`src/rtl/main_fsm.sv`:
```
// main_fsm: multicycle processor control FSM (fetch/decode/memory/execute/branch).
// Moore decode of all control outputs from the current state; pcWrite combines
// the internal pcUpdate and branch strobes with the ALU zero flag.
// Memory-wait states (FETCH, MEMREAD, MEMWRITE) are guarded by an 8-bit wait
// counter that aborts back to FETCH after WAIT_MAX stalled cycles.
// Optional feature macro: MAIN_FSM_JAL_EN adds the JAL state and opcode 1101111;
// without it that opcode is reported as illegal.
//
// state    | meaning
// ---------+-----------------------------------------------------------
// FETCH    | read instruction, PC+4; waits on memReady
// DECODE   | read registers, compute branch/jump target in ALU
// MEMADR   | compute load/store address
// MEMREAD  | load access; waits on memReady
// MEMWB    | write load data to register file
// MEMWRITE | store access; waits on memReady
// EXECR    | register-register ALU operation
// EXECI    | register-immediate ALU operation
// ALUWB    | write ALU result to register file
// BEQ      | compare for branch, PC <= target when zero
// JAL      | PC <= target, rd link value computed (MAIN_FSM_JAL_EN only)

module main_fsm #(
    parameter int unsigned WAIT_MAX = 15
) (
    input  logic       clk,
    input  logic       resetN,
    input  logic [6:0] op,
    input  logic       zero,
    input  logic       memReady,
    output logic       pcWrite,
    output logic       adrSrc,
    output logic       memWrite,
    output logic       irWrite,
    output logic       regWrite,
    output logic [1:0] resultSrc,
    output logic [1:0] aluSrcA,
    output logic [1:0] aluSrcB,
    output logic [1:0] aluOp,
    output logic       illegalOp,
    output logic       memTimeout
);

    localparam logic [6:0] OP_LOAD   = 7'b0000011;
    localparam logic [6:0] OP_STORE  = 7'b0100011;
    localparam logic [6:0] OP_RTYPE  = 7'b0110011;
    localparam logic [6:0] OP_ITYPE  = 7'b0010011;
    localparam logic [6:0] OP_BRANCH = 7'b1100011;
    localparam logic [6:0] OP_JAL    = 7'b1101111;

    localparam logic [7:0] WAIT_LIMIT = WAIT_MAX[7:0];

    typedef enum logic [3:0] {
        FETCH,
        DECODE,
        MEMADR,
        MEMREAD,
        MEMWB,
        MEMWRITE,
        EXECR,
        EXECI,
        ALUWB,
        BEQ
`ifdef MAIN_FSM_JAL_EN
        , JAL
`endif
    } state_t;

    state_t     state;
    logic [7:0] waitCnt;
    logic       waitState;
    logic       timeout;
    logic       opLegal;
    logic       pcUpdate;
    logic       branch;

    // Timeout fires only while stalled in a memory-wait state at the limit;
    // memReady arriving on that same cycle takes priority.
    always_comb begin
        waitState = (state == FETCH) || (state == MEMREAD) || (state == MEMWRITE);
        timeout   = waitState && !memReady && (waitCnt == WAIT_LIMIT);
    end

    // Opcodes that DECODE knows how to dispatch.
    always_comb begin
        opLegal = 1'b0;
        case (op)
            OP_LOAD, OP_STORE, OP_RTYPE, OP_ITYPE, OP_BRANCH: opLegal = 1'b1;
`ifdef MAIN_FSM_JAL_EN
            OP_JAL:                                           opLegal = 1'b1;
`endif
            default:                                          opLegal = 1'b0;
        endcase
    end

    // State register and wait counter; any state change (including a FETCH
    // retry after timeout) leaves the counter cleared for the next wait state.
    always_ff @(posedge clk) begin
        if (!resetN) begin
            state   <= FETCH;
            waitCnt <= '0;
        end else begin
            if (waitState && !memReady && !timeout)
                waitCnt <= waitCnt + 8'd1;
            else
                waitCnt <= '0;

            case (state)
                FETCH: begin
                    if (memReady)
                        state <= DECODE;
                end
                DECODE: begin
                    case (op)
                        OP_LOAD, OP_STORE: state <= MEMADR;
                        OP_RTYPE:          state <= EXECR;
                        OP_ITYPE:          state <= EXECI;
                        OP_BRANCH:         state <= BEQ;
`ifdef MAIN_FSM_JAL_EN
                        OP_JAL:            state <= JAL;
`endif
                        default:           state <= FETCH;
                    endcase
                end
                MEMADR:   state <= (op == OP_LOAD) ? MEMREAD : MEMWRITE;
                MEMREAD: begin
                    if (memReady)
                        state <= MEMWB;
                    else if (timeout)
                        state <= FETCH;
                end
                MEMWB:    state <= FETCH;
                MEMWRITE: begin
                    if (memReady || timeout)
                        state <= FETCH;
                end
                EXECR:    state <= ALUWB;
                EXECI:    state <= ALUWB;
                ALUWB:    state <= FETCH;
                BEQ:      state <= FETCH;
`ifdef MAIN_FSM_JAL_EN
                JAL:      state <= ALUWB;
`endif
                default:  state <= FETCH;
            endcase
        end
    end

    // Control decode from state; FETCH gates its writes with memReady so a
    // stalled or timed-out fetch never commits the IR or PC.
    always_comb begin
        adrSrc     = 1'b0;
        memWrite   = 1'b0;
        irWrite    = 1'b0;
        regWrite   = 1'b0;
        resultSrc  = 2'b00;
        aluSrcA    = 2'b00;
        aluSrcB    = 2'b00;
        aluOp      = 2'b00;
        illegalOp  = 1'b0;
        pcUpdate   = 1'b0;
        branch     = 1'b0;
        memTimeout = timeout;
        case (state)
            FETCH: begin
                aluSrcB   = 2'b10;
                resultSrc = 2'b10;
                irWrite   = memReady;
                pcUpdate  = memReady;
            end
            DECODE: begin
                aluSrcA   = 2'b01;
                aluSrcB   = 2'b01;
                illegalOp = !opLegal;
            end
            MEMADR: begin
                aluSrcA = 2'b10;
                aluSrcB = 2'b01;
            end
            MEMREAD: begin
                adrSrc = 1'b1;
            end
            MEMWB: begin
                resultSrc = 2'b01;
                regWrite  = 1'b1;
            end
            MEMWRITE: begin
                adrSrc   = 1'b1;
                memWrite = 1'b1;
            end
            EXECR: begin
                aluSrcA = 2'b10;
                aluOp   = 2'b10;
            end
            EXECI: begin
                aluSrcA = 2'b10;
                aluSrcB = 2'b01;
                aluOp   = 2'b10;
            end
            ALUWB: begin
                regWrite = 1'b1;
            end
            BEQ: begin
                aluSrcA = 2'b10;
                aluOp   = 2'b01;
                branch  = 1'b1;
            end
`ifdef MAIN_FSM_JAL_EN
            JAL: begin
                aluSrcA  = 2'b01;
                aluSrcB  = 2'b10;
                pcUpdate = 1'b1;
            end
`endif
            default: begin
                adrSrc = 1'b0;
            end
        endcase
    end

    assign pcWrite = pcUpdate | (branch & zero);

endmodule

```
`config.mk`:
```
export PLATFORM = asap7
export DESIGN_NAME = main_fsm
export DESIGN_NICKNAME = d
export VERILOG_FILES = /design/src/rtl/main_fsm.sv
export SDC_FILE = /design/constraint.sdc
export NUM_CORES = 1
export LEC_CHECK = 0
export ABC_CLOCK_PERIOD_IN_PS = 600
export BUFFER_PORTS_ARGS = -buffer_cell BUFx2_ASAP7_75t_R
export CAP_MARGIN = 20
export CORE_MARGIN = 2
export CORE_UTILIZATION = 40
export CORNER = WC
export DETAILED_ROUTE_END_ITERATION = 7
export PLACE_DENSITY = 0.67
export SKIP_LAST_GASP = 1
export SLEW_MARGIN = 20
export SYNTH_ARGS = -nofsm -noshare
export SYNTH_HDL_FRONTEND = slang
export SYNTH_SLANG_ARGS = --single-unit
```
`constraint.sdc`:
```
# times in ps, capacitances in fF
create_clock -name clk -period 600 [get_ports clk]
set_clock_uncertainty 20 [all_clocks]
set_input_delay 30 -clock clk [delete_from_list [all_inputs] [get_ports clk]]
set_output_delay 30 -clock clk [all_outputs]
set_load 1 [all_outputs]
```
; Word level (Yosys, flattened, before mapping)
; Index checks and enable logic that the tools add are counted.
[classes]
add_sub_neg = 1
n_mul = 0
n_div = 0
magnitude_cmp = 0
n_eq_ne = 18
shifts = 0
mux = 18
bitwise = 2
reduce_logical = 19
[op_table]
columns = op, count
row1 = $pmux 4 s6, 1
row2 = $eq 4x3->1 const B, 4
row3 = $mux 4, 4
row4 = $pmux 2 s2, 4
row5 = $pmux 4 s4, 1
row6 = $eq 7x6->1 const B, 2
row7 = $add 8x1->8 const B, 1
row8 = $eq 4x2->1 const B, 2
row9 = $eq 4x4->1 const B, 2
row10 = $eq 8x4->1 const B, 1
row11 = $reduce_or 2->1, 4
row12 = $eq 7x2->1 const B, 1
row13 = $eq 7x5->1 const B, 1
row14 = $eq 7x7->1 const B, 1
row15 = $mux 1, 7
row16 = $reduce_or 5->1, 1
row17 = $eq 4x1->1 const B, 1
row18 = $logic_not 4->1, 1
row19 = $reduce_or 4->1, 1
row20 = $logic_and 1x1->1, 3
row21 = $logic_not 1->1, 3
row22 = $logic_or 1x1->1, 3
row23 = $mux 3, 1
row24 = $ne 3x3->1 const B, 1
row25 = other kinds (7), 7
[word_totals]
reg_bits = 12
latchBits = 0
mem_bits_rw = 0
mem_bits_ro = 0
elab_cells = 60
n_memories = 0

; Longest topological paths before layout
; Gate-level depths: netlist of the first run.
[depth]
ltp_word = 8
ltp_mapped = 8
depth_no_buf = 5

; Worst setup path before layout of the first run
; Ideal clock, no wire load.
[synth_timing]
path_type = flip-flop to flip-flop
startpoint = register state[1]
endpoint = register waitCnt[4]
t_arrival_ps = 376.5
required_time_ps = 552.7
slack_ps = 176.2
stages_incl_launch_ff = 7
n_path_buf = 1
cell_sequence = DFFHQNx1 INVx1 OR5x1 NAND2x1 AND2x4 OA211x2 BUFx3
[synth_via]
elab_chain_cells = 8
word_cells_on_any_way = 10
cone_classes = 2 x eq/ne / 8 x reduce/logical
[synth_rtl]
columns = element, line_no
row1 = start: declaration, 69  ; state_t state;
row2 = start signal: assignment, 125  ; MEMADR: state <= (op == OP_LOAD) ? MEMREAD : MEMWRITE;
row3 = $eq 4x2->1 / $logic_not 4->1 (equally long branches), 80  ; waitState = (state == FETCH) || (state == MEMREAD) || (state == MEMWRITE);
row4 = $logic_or 1x1->1, 80
row5 = $logic_or 1x1->1 *, 80
row6 = $logic_and 1x1->1 *, "81, 103"
row7 = $logic_and 1x1->1, 81  ; timeout = waitState && !memReady && (waitCnt == WAIT_LIMIT);
row8 = $logic_not 1->1, 103  ; if (waitState && !memReady && !timeout)
row9 = $logic_and 1x1->1 *, 103
row10 = $reduce_and 2->1 (no source line) *, --
row11 = end signal: assignment, 104  ; waitCnt <= waitCnt + 8'd1;
row12 = end: declaration, 70  ; logic [7:0] waitCnt;
; Mark *: on every way between the ends. The rest lies on a longest branch, timed or not.
; A chain may end at the register's enable or synchronous reset.

; Final worst setup path of the first run
[layout_timing]
startpoint = register state[2]
endpoint = output memTimeout
[layout_via]
elab_chain_cells = 5
word_cells_on_any_way = 7
cone_classes = 2 x eq/ne / 5 x reduce/logical
[layout_rtl]
columns = element, line_no
row1 = $eq 4x2->1 / $logic_not 4->1 (equally long branches), 80
row2 = $logic_or 1x1->1, 80
row3 = $logic_or 1x1->1 *, 80
row4 = $logic_and 1x1->1 * (2 in a row), 81
row5 = end: declaration, 41  ; output logic memTimeout
; Marks and branches as above.

==> results of run 1 <==
-- sequential cells by signal, indices dropped and copies added, names as in the netlist --
name	count
state	4
waitCnt	8
-- cell usage in the layout, fill, tap and decap left out, drive strengths merged, types with 2 or more instances in the layout --
master | netlist | final
BUF | 12 | 30
INV | 13 | 13
DFFHQN | 12 | 12
AND3 | 10 | 10
AND4 | 9 | 9
OA21 | 6 | 6
AND2 | 6 | 6
NAND2 | 5 | 5
OR3 | 5 | 5
AO21 | 4 | 4
XOR2 | 4 | 4
OR4 | 3 | 3
NOR2 | 3 | 3
OA211 | 3 | 3
OR2 | 2 | 2
AND5 | 2 | 2
AO32 | 2 | 2
OAI21 | 2 | 2
-- worst max-delay path by stage --
stage	slack, ps	cells past startpoint	endpoint
after floorplan	176	6	waitCnt[4]
after global placement	165	5	waitCnt[4]
after detailed placement	161	5	waitCnt[4]
after CTS	102	5	memTimeout
after global routing	83	5	memTimeout
final	102	5	memTimeout
-- cell type report --
type	instances	area, um2	share of cell area
Inverter	13	0.627	0.0424
Timing Repair Buffer	26	1.90	0.128
Tap cell	40	1.17	0.0790
Multi-Input combinational cell	70	7.25	0.491
Clock buffer	4	0.335	0.0227
Sequential cell	12	3.50	0.237
-- cell usage after synthesis (2+ instances only) --
library cell | number | area [um2]
OA21x2 | 6 | 0.612
AND4x1 | 9 | 0.919
DFFHQNx1 | 12 | 3.50
OR2x2 | 2 | 0.175
XOR2x2 | 4 | 0.642
INVx1 | 12 | 0.525
NOR2x1 | 3 | 0.262
AO21x1 | 4 | 0.350
AO32x1 | 2 | 0.233
OA211x2 | 3 | 0.350
OR4x1 | 3 | 0.306
AND3x1 | 10 | 0.875
OR3x1 | 5 | 0.437
NAND2x1 | 5 | 0.437
BUFx6f | 5 | 0.729
OAI21x1 | 2 | 0.233
AND5x1 | 2 | 0.233
AND2x2 | 5 | 0.437
BUFx3 | 2 | 0.175
BUFx2 | 5 | 0.365
-- worst max-delay path: stages, from the launching register on --
cell and delay (ps):
DFFHQNx1 138, INVx1 50, OR5x1 93, NAND2x1 42, AND2x2 36, BUFx2 27
-- routing by layer --
| layer | vias up | GRT usage | wire, um |
|---|---|---|---|
| M3 | 58 | 0.0618 | 106 |
| M7 | - | 0 | 0 |
| M4 | 18 | 0.0185 | 30 |
| M1 | 404 | - | - |
| M5 | 0 | 0.0233 | 19 |
| M2 | 499 | 0.0642 | 89 |
| M6 | 0 | 0 | 0 |
-- timing repair --
action	CTS	global route
endpoints found under the hold margin	4	0
endpoints found under the setup margin	0	0
hold buffers	1	0
-- cell families after synthesis --
group,count (synthesis),share of synthesized area
compound gates,18,0.152
xor+xnor,5,0.0646
buf+inv,25,0.150
flops,12,0.277
simple gates,47,0.356
-- power by group --
group / leakage (nW) / total [mW] / switching (mW) / internal (mW)
combinational: 154 / 0.0123 / 0.00541 / 0.00673
clock: 4.71 / 0.0130 / 0.00661 / 0.00635
sequential: 30.9 / 0.0210 / 0.00160 / 0.0194
-- through the flow --
step           instance area (um2)  cells  setup slack, ps  hold WS (ps)   util
2_1_floorplan                 12.6    107              176          12.9      -
3_3_place_gp                  14.4    160              165          58.8  0.478
3_5_place_dp                  14.4    160              161          59.8  0.478
4_1_cts                       14.8    165              102          7.96  0.492
5_1_grt                       14.8    165             82.9          6.71  0.492
6_report                      14.8    165              102          8.26  0.492
==> metrics.txt, run 1 <==
worst r2r dst=waitCnt[4]; Die X-Extent=9.62 um; Yosys reg bits=12; total grt overflow=0; CTS clk-pin slew, worst paths=38 ps; PwrDens=3140 mW/mm2; Final GP Congestion=0.517; total number of vias=979; Worst setup startpoint=state[2]; hold depth=3; drt drc=0; WS Path Type=register to output pin; CORE AREA=30.0 um2; ys flop type=DFFHQNx1; DRT Pass-1 Iters=2; Layout area overhead=16.8%; Hold Path Class=primary input to register; hpwl dp=203 um; critical path capture point type=output pin; Worst R2R Path Depth=5; PnR Total Power=0.0463 mW; Slew HR=0.555; post-cts resize count=0; Pleak=189 nW; Min-Delay Startpoint=op[6]; largest net degree at the start of global routing=12; arrival time worst endpoint=448 ps; Yosys Warn Count=1; Fin Setup TNS=0 ps; sequential fraction of the synthesis area=0.277; Starting DRT DRC Count=8; post-route ant nets=0; Reg2Reg Setup Slack=154 ps; Gate Count Post-Synth=107; Mapped Nets=118; Mapped Avg Cell Area=0.118 um2; global-route wire length before repair=408 um; NumNets Final=137; data required time of the worst path=550 ps; clk buf depth=2; Max Cap Viol=0; ant diodes=0; Post-CTS Setup Inserts=0; chip height=9.62 um; Die Area=92.6 um2; Worst-Margin Slew=143 ps; ys async rst share=0; vias in the first global route=937; Tot GR Track Use=0.0339; Starting Density=0.421; CTS buffer count=3; Distinct cells, synth=26; Pins Over Slew Limit=0; Port Buffer Count=25; num ports=26; Final min period=498 ps; worst r2r src=state[2]; CTS root buf=BUFx2; fill cell total of the finished layout=171; clk sinks=12; Vias/cell=5.93; CP max FO=11; CTS tree=done; H-tree level count=1; clock latency on the worst-skew pair=62 ps; Rows=20; final worst path period share=0.831; RSZ-0062 raised after global routing=false; worst vdd ir=0.00187 V; status=finished, final reports clean; Peak Freq=2010 MHz; DR WL/cell=1.48 um; Startpoint Class=register; Post-Synthesis Cell Area=12.6 um2; final hold vios=0; final WL=245 um; share of layout cells above drive strength 1=0.416; hold path endpoint=state[3]; setup violators final=0
Note: power is estimated with default switching activity, not from simulation.
==> run 2: changes to the inputs <==
- ABC_CLOCK_PERIOD_IN_PS: 600 -> 400
- PLACE_DENSITY: 0.67 -> 0.7
- clock period: 600 -> 400 ps (I/O delays scaled with it)
==> run 2 against run 1 <==
  * The flow now finishes with violations (setup timing)
  * Non-clock buffer count increased by 24
  * Worst hold slack worse by 1.6 ps
  * Final cell count up 14%
  * Sequential share of layout area down 2.8 points
  * Cell area rose by 13%
  * Total power grew 52%
  * Register-to-register slack worse by 170 ps
  * Critical path type unchanged
  * Largest power group unchanged
  * Highest routed layer unchanged
==> metrics.txt, run 2 (synthesis results as in run 1) <==
Final min period=416 ps; Final GP Congestion=0.525; CP max FO=6; CTS clk-pin slew, worst paths=32 ps; status=complete, but fails checks; num ports=26; Worst-Margin Slew=93.5 ps; largest register by flop count=waitCnt; WS Path Type=register to output pin; Rows=20; most common cell after layout, fill and taps aside=BUFx2; NetSw=0.0204 mW; RSZ-0062 raised after global routing=true; hpwl dp=226 um; Core Util, Final=0.557; DP Cell Count=177; drt drc=0; Starting Density=0.421; final WL=280 um; CTS buffer count=3; worst vdd ir=0.00251 V; clk sinks=12; most frequent cells in the layout=BUFx2 (46), DFFHQNx1 (12), INVx1 (11); combinational power share=0.369; Max Cap Viol=0; clock latency on the worst-skew pair=59 ps; Final WS setup=-15.9 ps; arrival time worst endpoint=376 ps; setup violators final=8; Die Area=92.6 um2; PnR Total Power=0.0702 mW; total grt overflow=0; DR WL/cell=1.49 um; final instance area=16.7 um2; Startpoint Class=register; clk buf depth=2; data required time of the worst path=360 ps; Pins Over Slew Limit=0; Die X-Extent=9.62 um; Worst Setup Slack post-DPL=-1.24 ps; largest net degree at the start of global routing=11; H-tree level count=1; Port Buffer Count=25; final worst path period share=1.04; CTS tree=done; clock network fraction of total power=0.204; total number of vias=1093; Flop pwr share=0.427; NumNets Final=161; Pint=0.0496 mW; post-route ant nets=0; Slew HR=0.708; max reg flops=8; biggest regs=waitCnt x8, state x4; Vias/cell=5.81; global-route wire length before repair=470 um; PwrDens=4200 mW/mm2; final hold vios=0; Fin Setup TNS=-78.7 ps; critical path capture point type=output pin; failing checks=setup timing; Worst Hold Slack=6.64 ps; Peak Freq=2400 MHz; Starting DRT DRC Count=8; ant diodes=0; Layout Cells excl Fill=188; chip height=9.62 um; DRT Pass-1 Iters=2; switch share=0.291; CTS root buf=BUFx2; Pleak=235 nW; vias in the first global route=1054; CORE AREA=30.0 um2; Layout area overhead=32.3%; Post-DP Area=15.7 um2; Tot GR Track Use=0.0390; Hold Path Class=primary input to register; share of layout cells above drive strength 1=0.527
-- run 2: layout make-up --
cell class                 instances  area, um2
timing repair buffer              50       3.86
fill                             164       13.3
clock buffer                       3      0.219
multi-input combinational         70       7.33
sequential                        12       3.50
tap                               40       1.17
inverter                          13      0.642
-- run 2: power by group through the flow --
stage	Clock [mW]	Sequential, mW	Combinational, mW
2_1_floorplan	0	0.0311	0.0173
3_3_place_gp	0	0.0313	0.0229
3_5_place_dp	0	0.0314	0.0231
4_1_cts	0.0145	0.0301	0.0249
5_1_grt	0.0154	0.0300	0.0274
6_report	0.0143	0.0300	0.0259
-- run 2: critical path: stages (launching register included) --
cell and delay, ps:
DFFHQNx1 115, XNOR2x1 50, OR4x1 70, NAND2x1 26, AND2x2 33, BUFx3 24
-- run 2: worst paths after layout --
check | start | endpoint | slack, ps | depth (start not counted)
setup / recovery | state[1] | memTimeout | -16 | 5
hold / removal | resetN | waitCnt[1] | 7 | 3
setup reg to reg | state[1] | state[2] | -14 | 6
hold reg to reg | waitCnt[6] | waitCnt[6] | 83 | 2
-- run 2: layer usage --
| layer | global-route usage | wire, um | vias to the layer above |
|---|---|---|---|
| M1 | - | - | 452 |
| M2 | 0.0752 | 100 | 565 |
| M3 | 0.0761 | 140 | 56 |
| M4 | 0.0194 | 23 | 20 |
| M5 | 0.0201 | 15 | 0 |
| M6 | 0 | 0 | 0 |
| M7 | 0 | 0 | - |
-- run 2: timing repair --
item,CTS,global route
setup buffers,5,5
endpoints found under the hold margin,4,0
endpoints found under the setup margin,4,12
resized for setup,6,4
hold buffers,1,0
pin swaps,4,5
==> run 3: changes to the inputs <==
- ABC_AREA: not set -> 1
- PLACE_DENSITY: 0.7 -> 0.69
- REMOVE_ABC_BUFFERS: not set -> 1
==> run 3 against run 2 <==
  * The run still ends with setup timing unresolved
  * Setup slack improved by 7.5 ps
  * Sequential power down 3%
  * Combinational power is 18% lower
  * Sequential share of layout area fell by 2.7 points
  * Utilization increased by 3.0 points
  * Die area up 4.8%
  * Non-clock buffer count rose by 3
  * Largest power group unchanged
==> metrics.txt, run 3 <==
Worst-Margin Slew=92.4 ps; CTS root buf=BUFx2; worst vdd ir=0.00256 V; final instance area=19.2 um2; RSZ-0062 raised after global routing=true; Sequential cell area=3.50 um2; area occupied by multi-input gates=9.07 um2; global-route wire length before repair=477 um; NumNets Final=181; CP max FO=3; Worst setup startpoint=state[0]; Min-Delay Startpoint=op[5]; top cell type's share of synthesized area=0.256; Yosys reg bits=12; Hold Path Class=primary input to register; fill cell total of the finished layout=179; CORE AREA=32.8 um2; Tot GR Track Use=0.0364; clk sinks=12; hpwl dp=245 um; clk buf depth=2; most common cell after layout, fill and taps aside=BUFx2; Fin Setup TNS=-12.5 ps; Port Buffer Count=25; Vias/cell=5.23; ranking of synthesized cells by area=DFFHQNx1 (26%), NOR2x1 (10%), AOI21x1 (7.7%); Max Cap Viol=0; share of layout cells above drive strength 1=0.488; ant diodes=0; H-tree level count=1; drt drc=0; ys flop type=DFFHQNx1; data required time of the worst path=360 ps; DRT Pass-1 Iters=2; chip height=9.85 um; Final min period=408 ps; biggest regs=waitCnt x8, state x4; top cells by count, synth=NOR2x1 (16), INVx1 (15), DFFHQNx1 (12); post-route ant nets=0; DR WL/cell=1.38 um; Mapped Avg Cell Area=0.118 um2; Final WS setup=-8.39 ps; WS Path Type=register to output pin; max reg flops=8; Slew HR=0.711; vias in the first global route=1087; Startpoint Class=register; worst r2r src=state[0]; clock latency on the worst-skew pair=59 ps; arrival time worst endpoint=368 ps; Routed M3 length=143 um; most frequent cells in the layout=BUFx2 (44), NOR2x1 (14), INVx1 (14); Peak Freq=2450 MHz; largest net degree at the start of global routing=7; Layout area overhead=40.5%; sequential fraction of the synthesis area=0.256; status=complete, but fails checks; total grt overflow=0; Pins Over Slew Limit=0; final hold vios=0; final worst path period share=1.02; Die X-Extent=9.85 um; ys async rst share=0; failing checks=setup timing; Starting DRT DRC Count=13; final WL=289 um; Post-Synthesis Cell Area=13.7 um2; Die Area=97.0 um2; largest register by flop count=waitCnt; M4 wire length=17 um; Rows=21; Starting Density=0.417; PwrDens=3380 mW/mm2; Final GP Congestion=0.466; cell with the most instances after synthesis=NOR2x1; Pleak=257 nW; num ports=26; setup violators final=3; CTS buffer count=3; M2 Wirelength=115 um; biggest area consumer among synthesized cells=DFFHQNx1; Gate Count Post-Synth=116; Distinct cells, synth=23; Yosys Warn Count=1; critical path capture point type=output pin; CTS clk-pin slew, worst paths=31 ps; Post-DP Area=17.0 um2; total number of vias=1099; CTS tree=done
[run 3: cell types whose count changed in the layout (fill, tap and decap cells not counted), sizes merged, moves of 3 or more]
cell / before / now
NOR2: 3 / 19
NAND2: 5 / 16
AOI21: 0 / 9
AND4: 9 / 2
AND3: 10 / 4
INV: 13 / 19
OA21: 6 / 0
NAND3: 0 / 5
BUF: 53 / 56
NOR3: 1 / 4
OAI21: 2 / 5
OR4: 3 / 0
XOR2: 4 / 1
[run 3: cell families (layout without fill, tap and decap cells)]
logic type,Yosys count,count (layout),share of synthesized area
buffers and inverters,23,75,0.0938
AOI/OAI and AO/OA,20,20,0.168
and+or+nand+nor,60,60,0.470
DFF,12,12,0.256
xor gates and xnor gates,1,1,0.0117
[run 3: final timing paths]
check,end,slack [ps],cells past startpoint
setup / recovery,memTimeout,-8,8
hold / removal,state[3],10,4
setup reg to reg,state[2],12,10
hold reg to reg,waitCnt[3],85,2
[run 3: report_power, final]
| part | switching (mW) | leakage, nW | total (mW) | internal, mW |
|---|---|---|---|---|
| combinational | 0.0106 | 224 | 0.0213 | 0.0104 |
| clock | 0.00843 | 2.83 | 0.0144 | 0.00602 |
| sequential | 0.000586 | 30.7 | 0.0292 | 0.0286 |
| total | 0.0196 | 257 | 0.0650 | 0.0451 |
[run 3: stage by stage]
stage	setup WS (ps)	total power [mW]	utilization	std cells	hold WS, ps
after CTS	-24.6	0.0637	0.566	205	7.70
after floorplan	2.57	0.0408	-	112	6.17
final	-8.39	0.0650	0.587	210	9.82
after global placement	11.5	0.0465	0.520	188	37.9
after global routing	-27.3	0.0676	0.587	210	9.96
after detailed placement	5.95	0.0468	0.520	188	38.1
[run 3: timing repair]
item,CTS,global route
setup buffers,12,5
endpoints found under the setup margin,7,16
pin swaps,4,3
resized for setup,5,12
endpoints found under the hold margin,4,0
hold buffers,2,0
[run 3: final cells by class]
class	count	share of cell area
sequential	12	0.182
clock buffer	3	0.0114
multi-input combinational	81	0.472
inverter	19	0.0486
timing repair buffer	53	0.222
tap	42	0.0637
[run 3: critical path, cell delays in order (launching register included)]
cell and delay (ps):
DFFHQNx1 105, BUFx6f 41, NAND2x2 21, NOR2x2 20
BUFx3 33, INVx2 16, AOI21x1 20, AND3x1 26
BUFx3 27
[run 3: per-layer routing]
layer,share of wire,vias up,global-route usage
M1,-,473,-
M7,0,-,0
M3,0.49,49,0.0733
M6,0,0,0
M2,0.40,565,0.0783
M5,0.042,0,0.0134
M4,0.059,12,0.0111
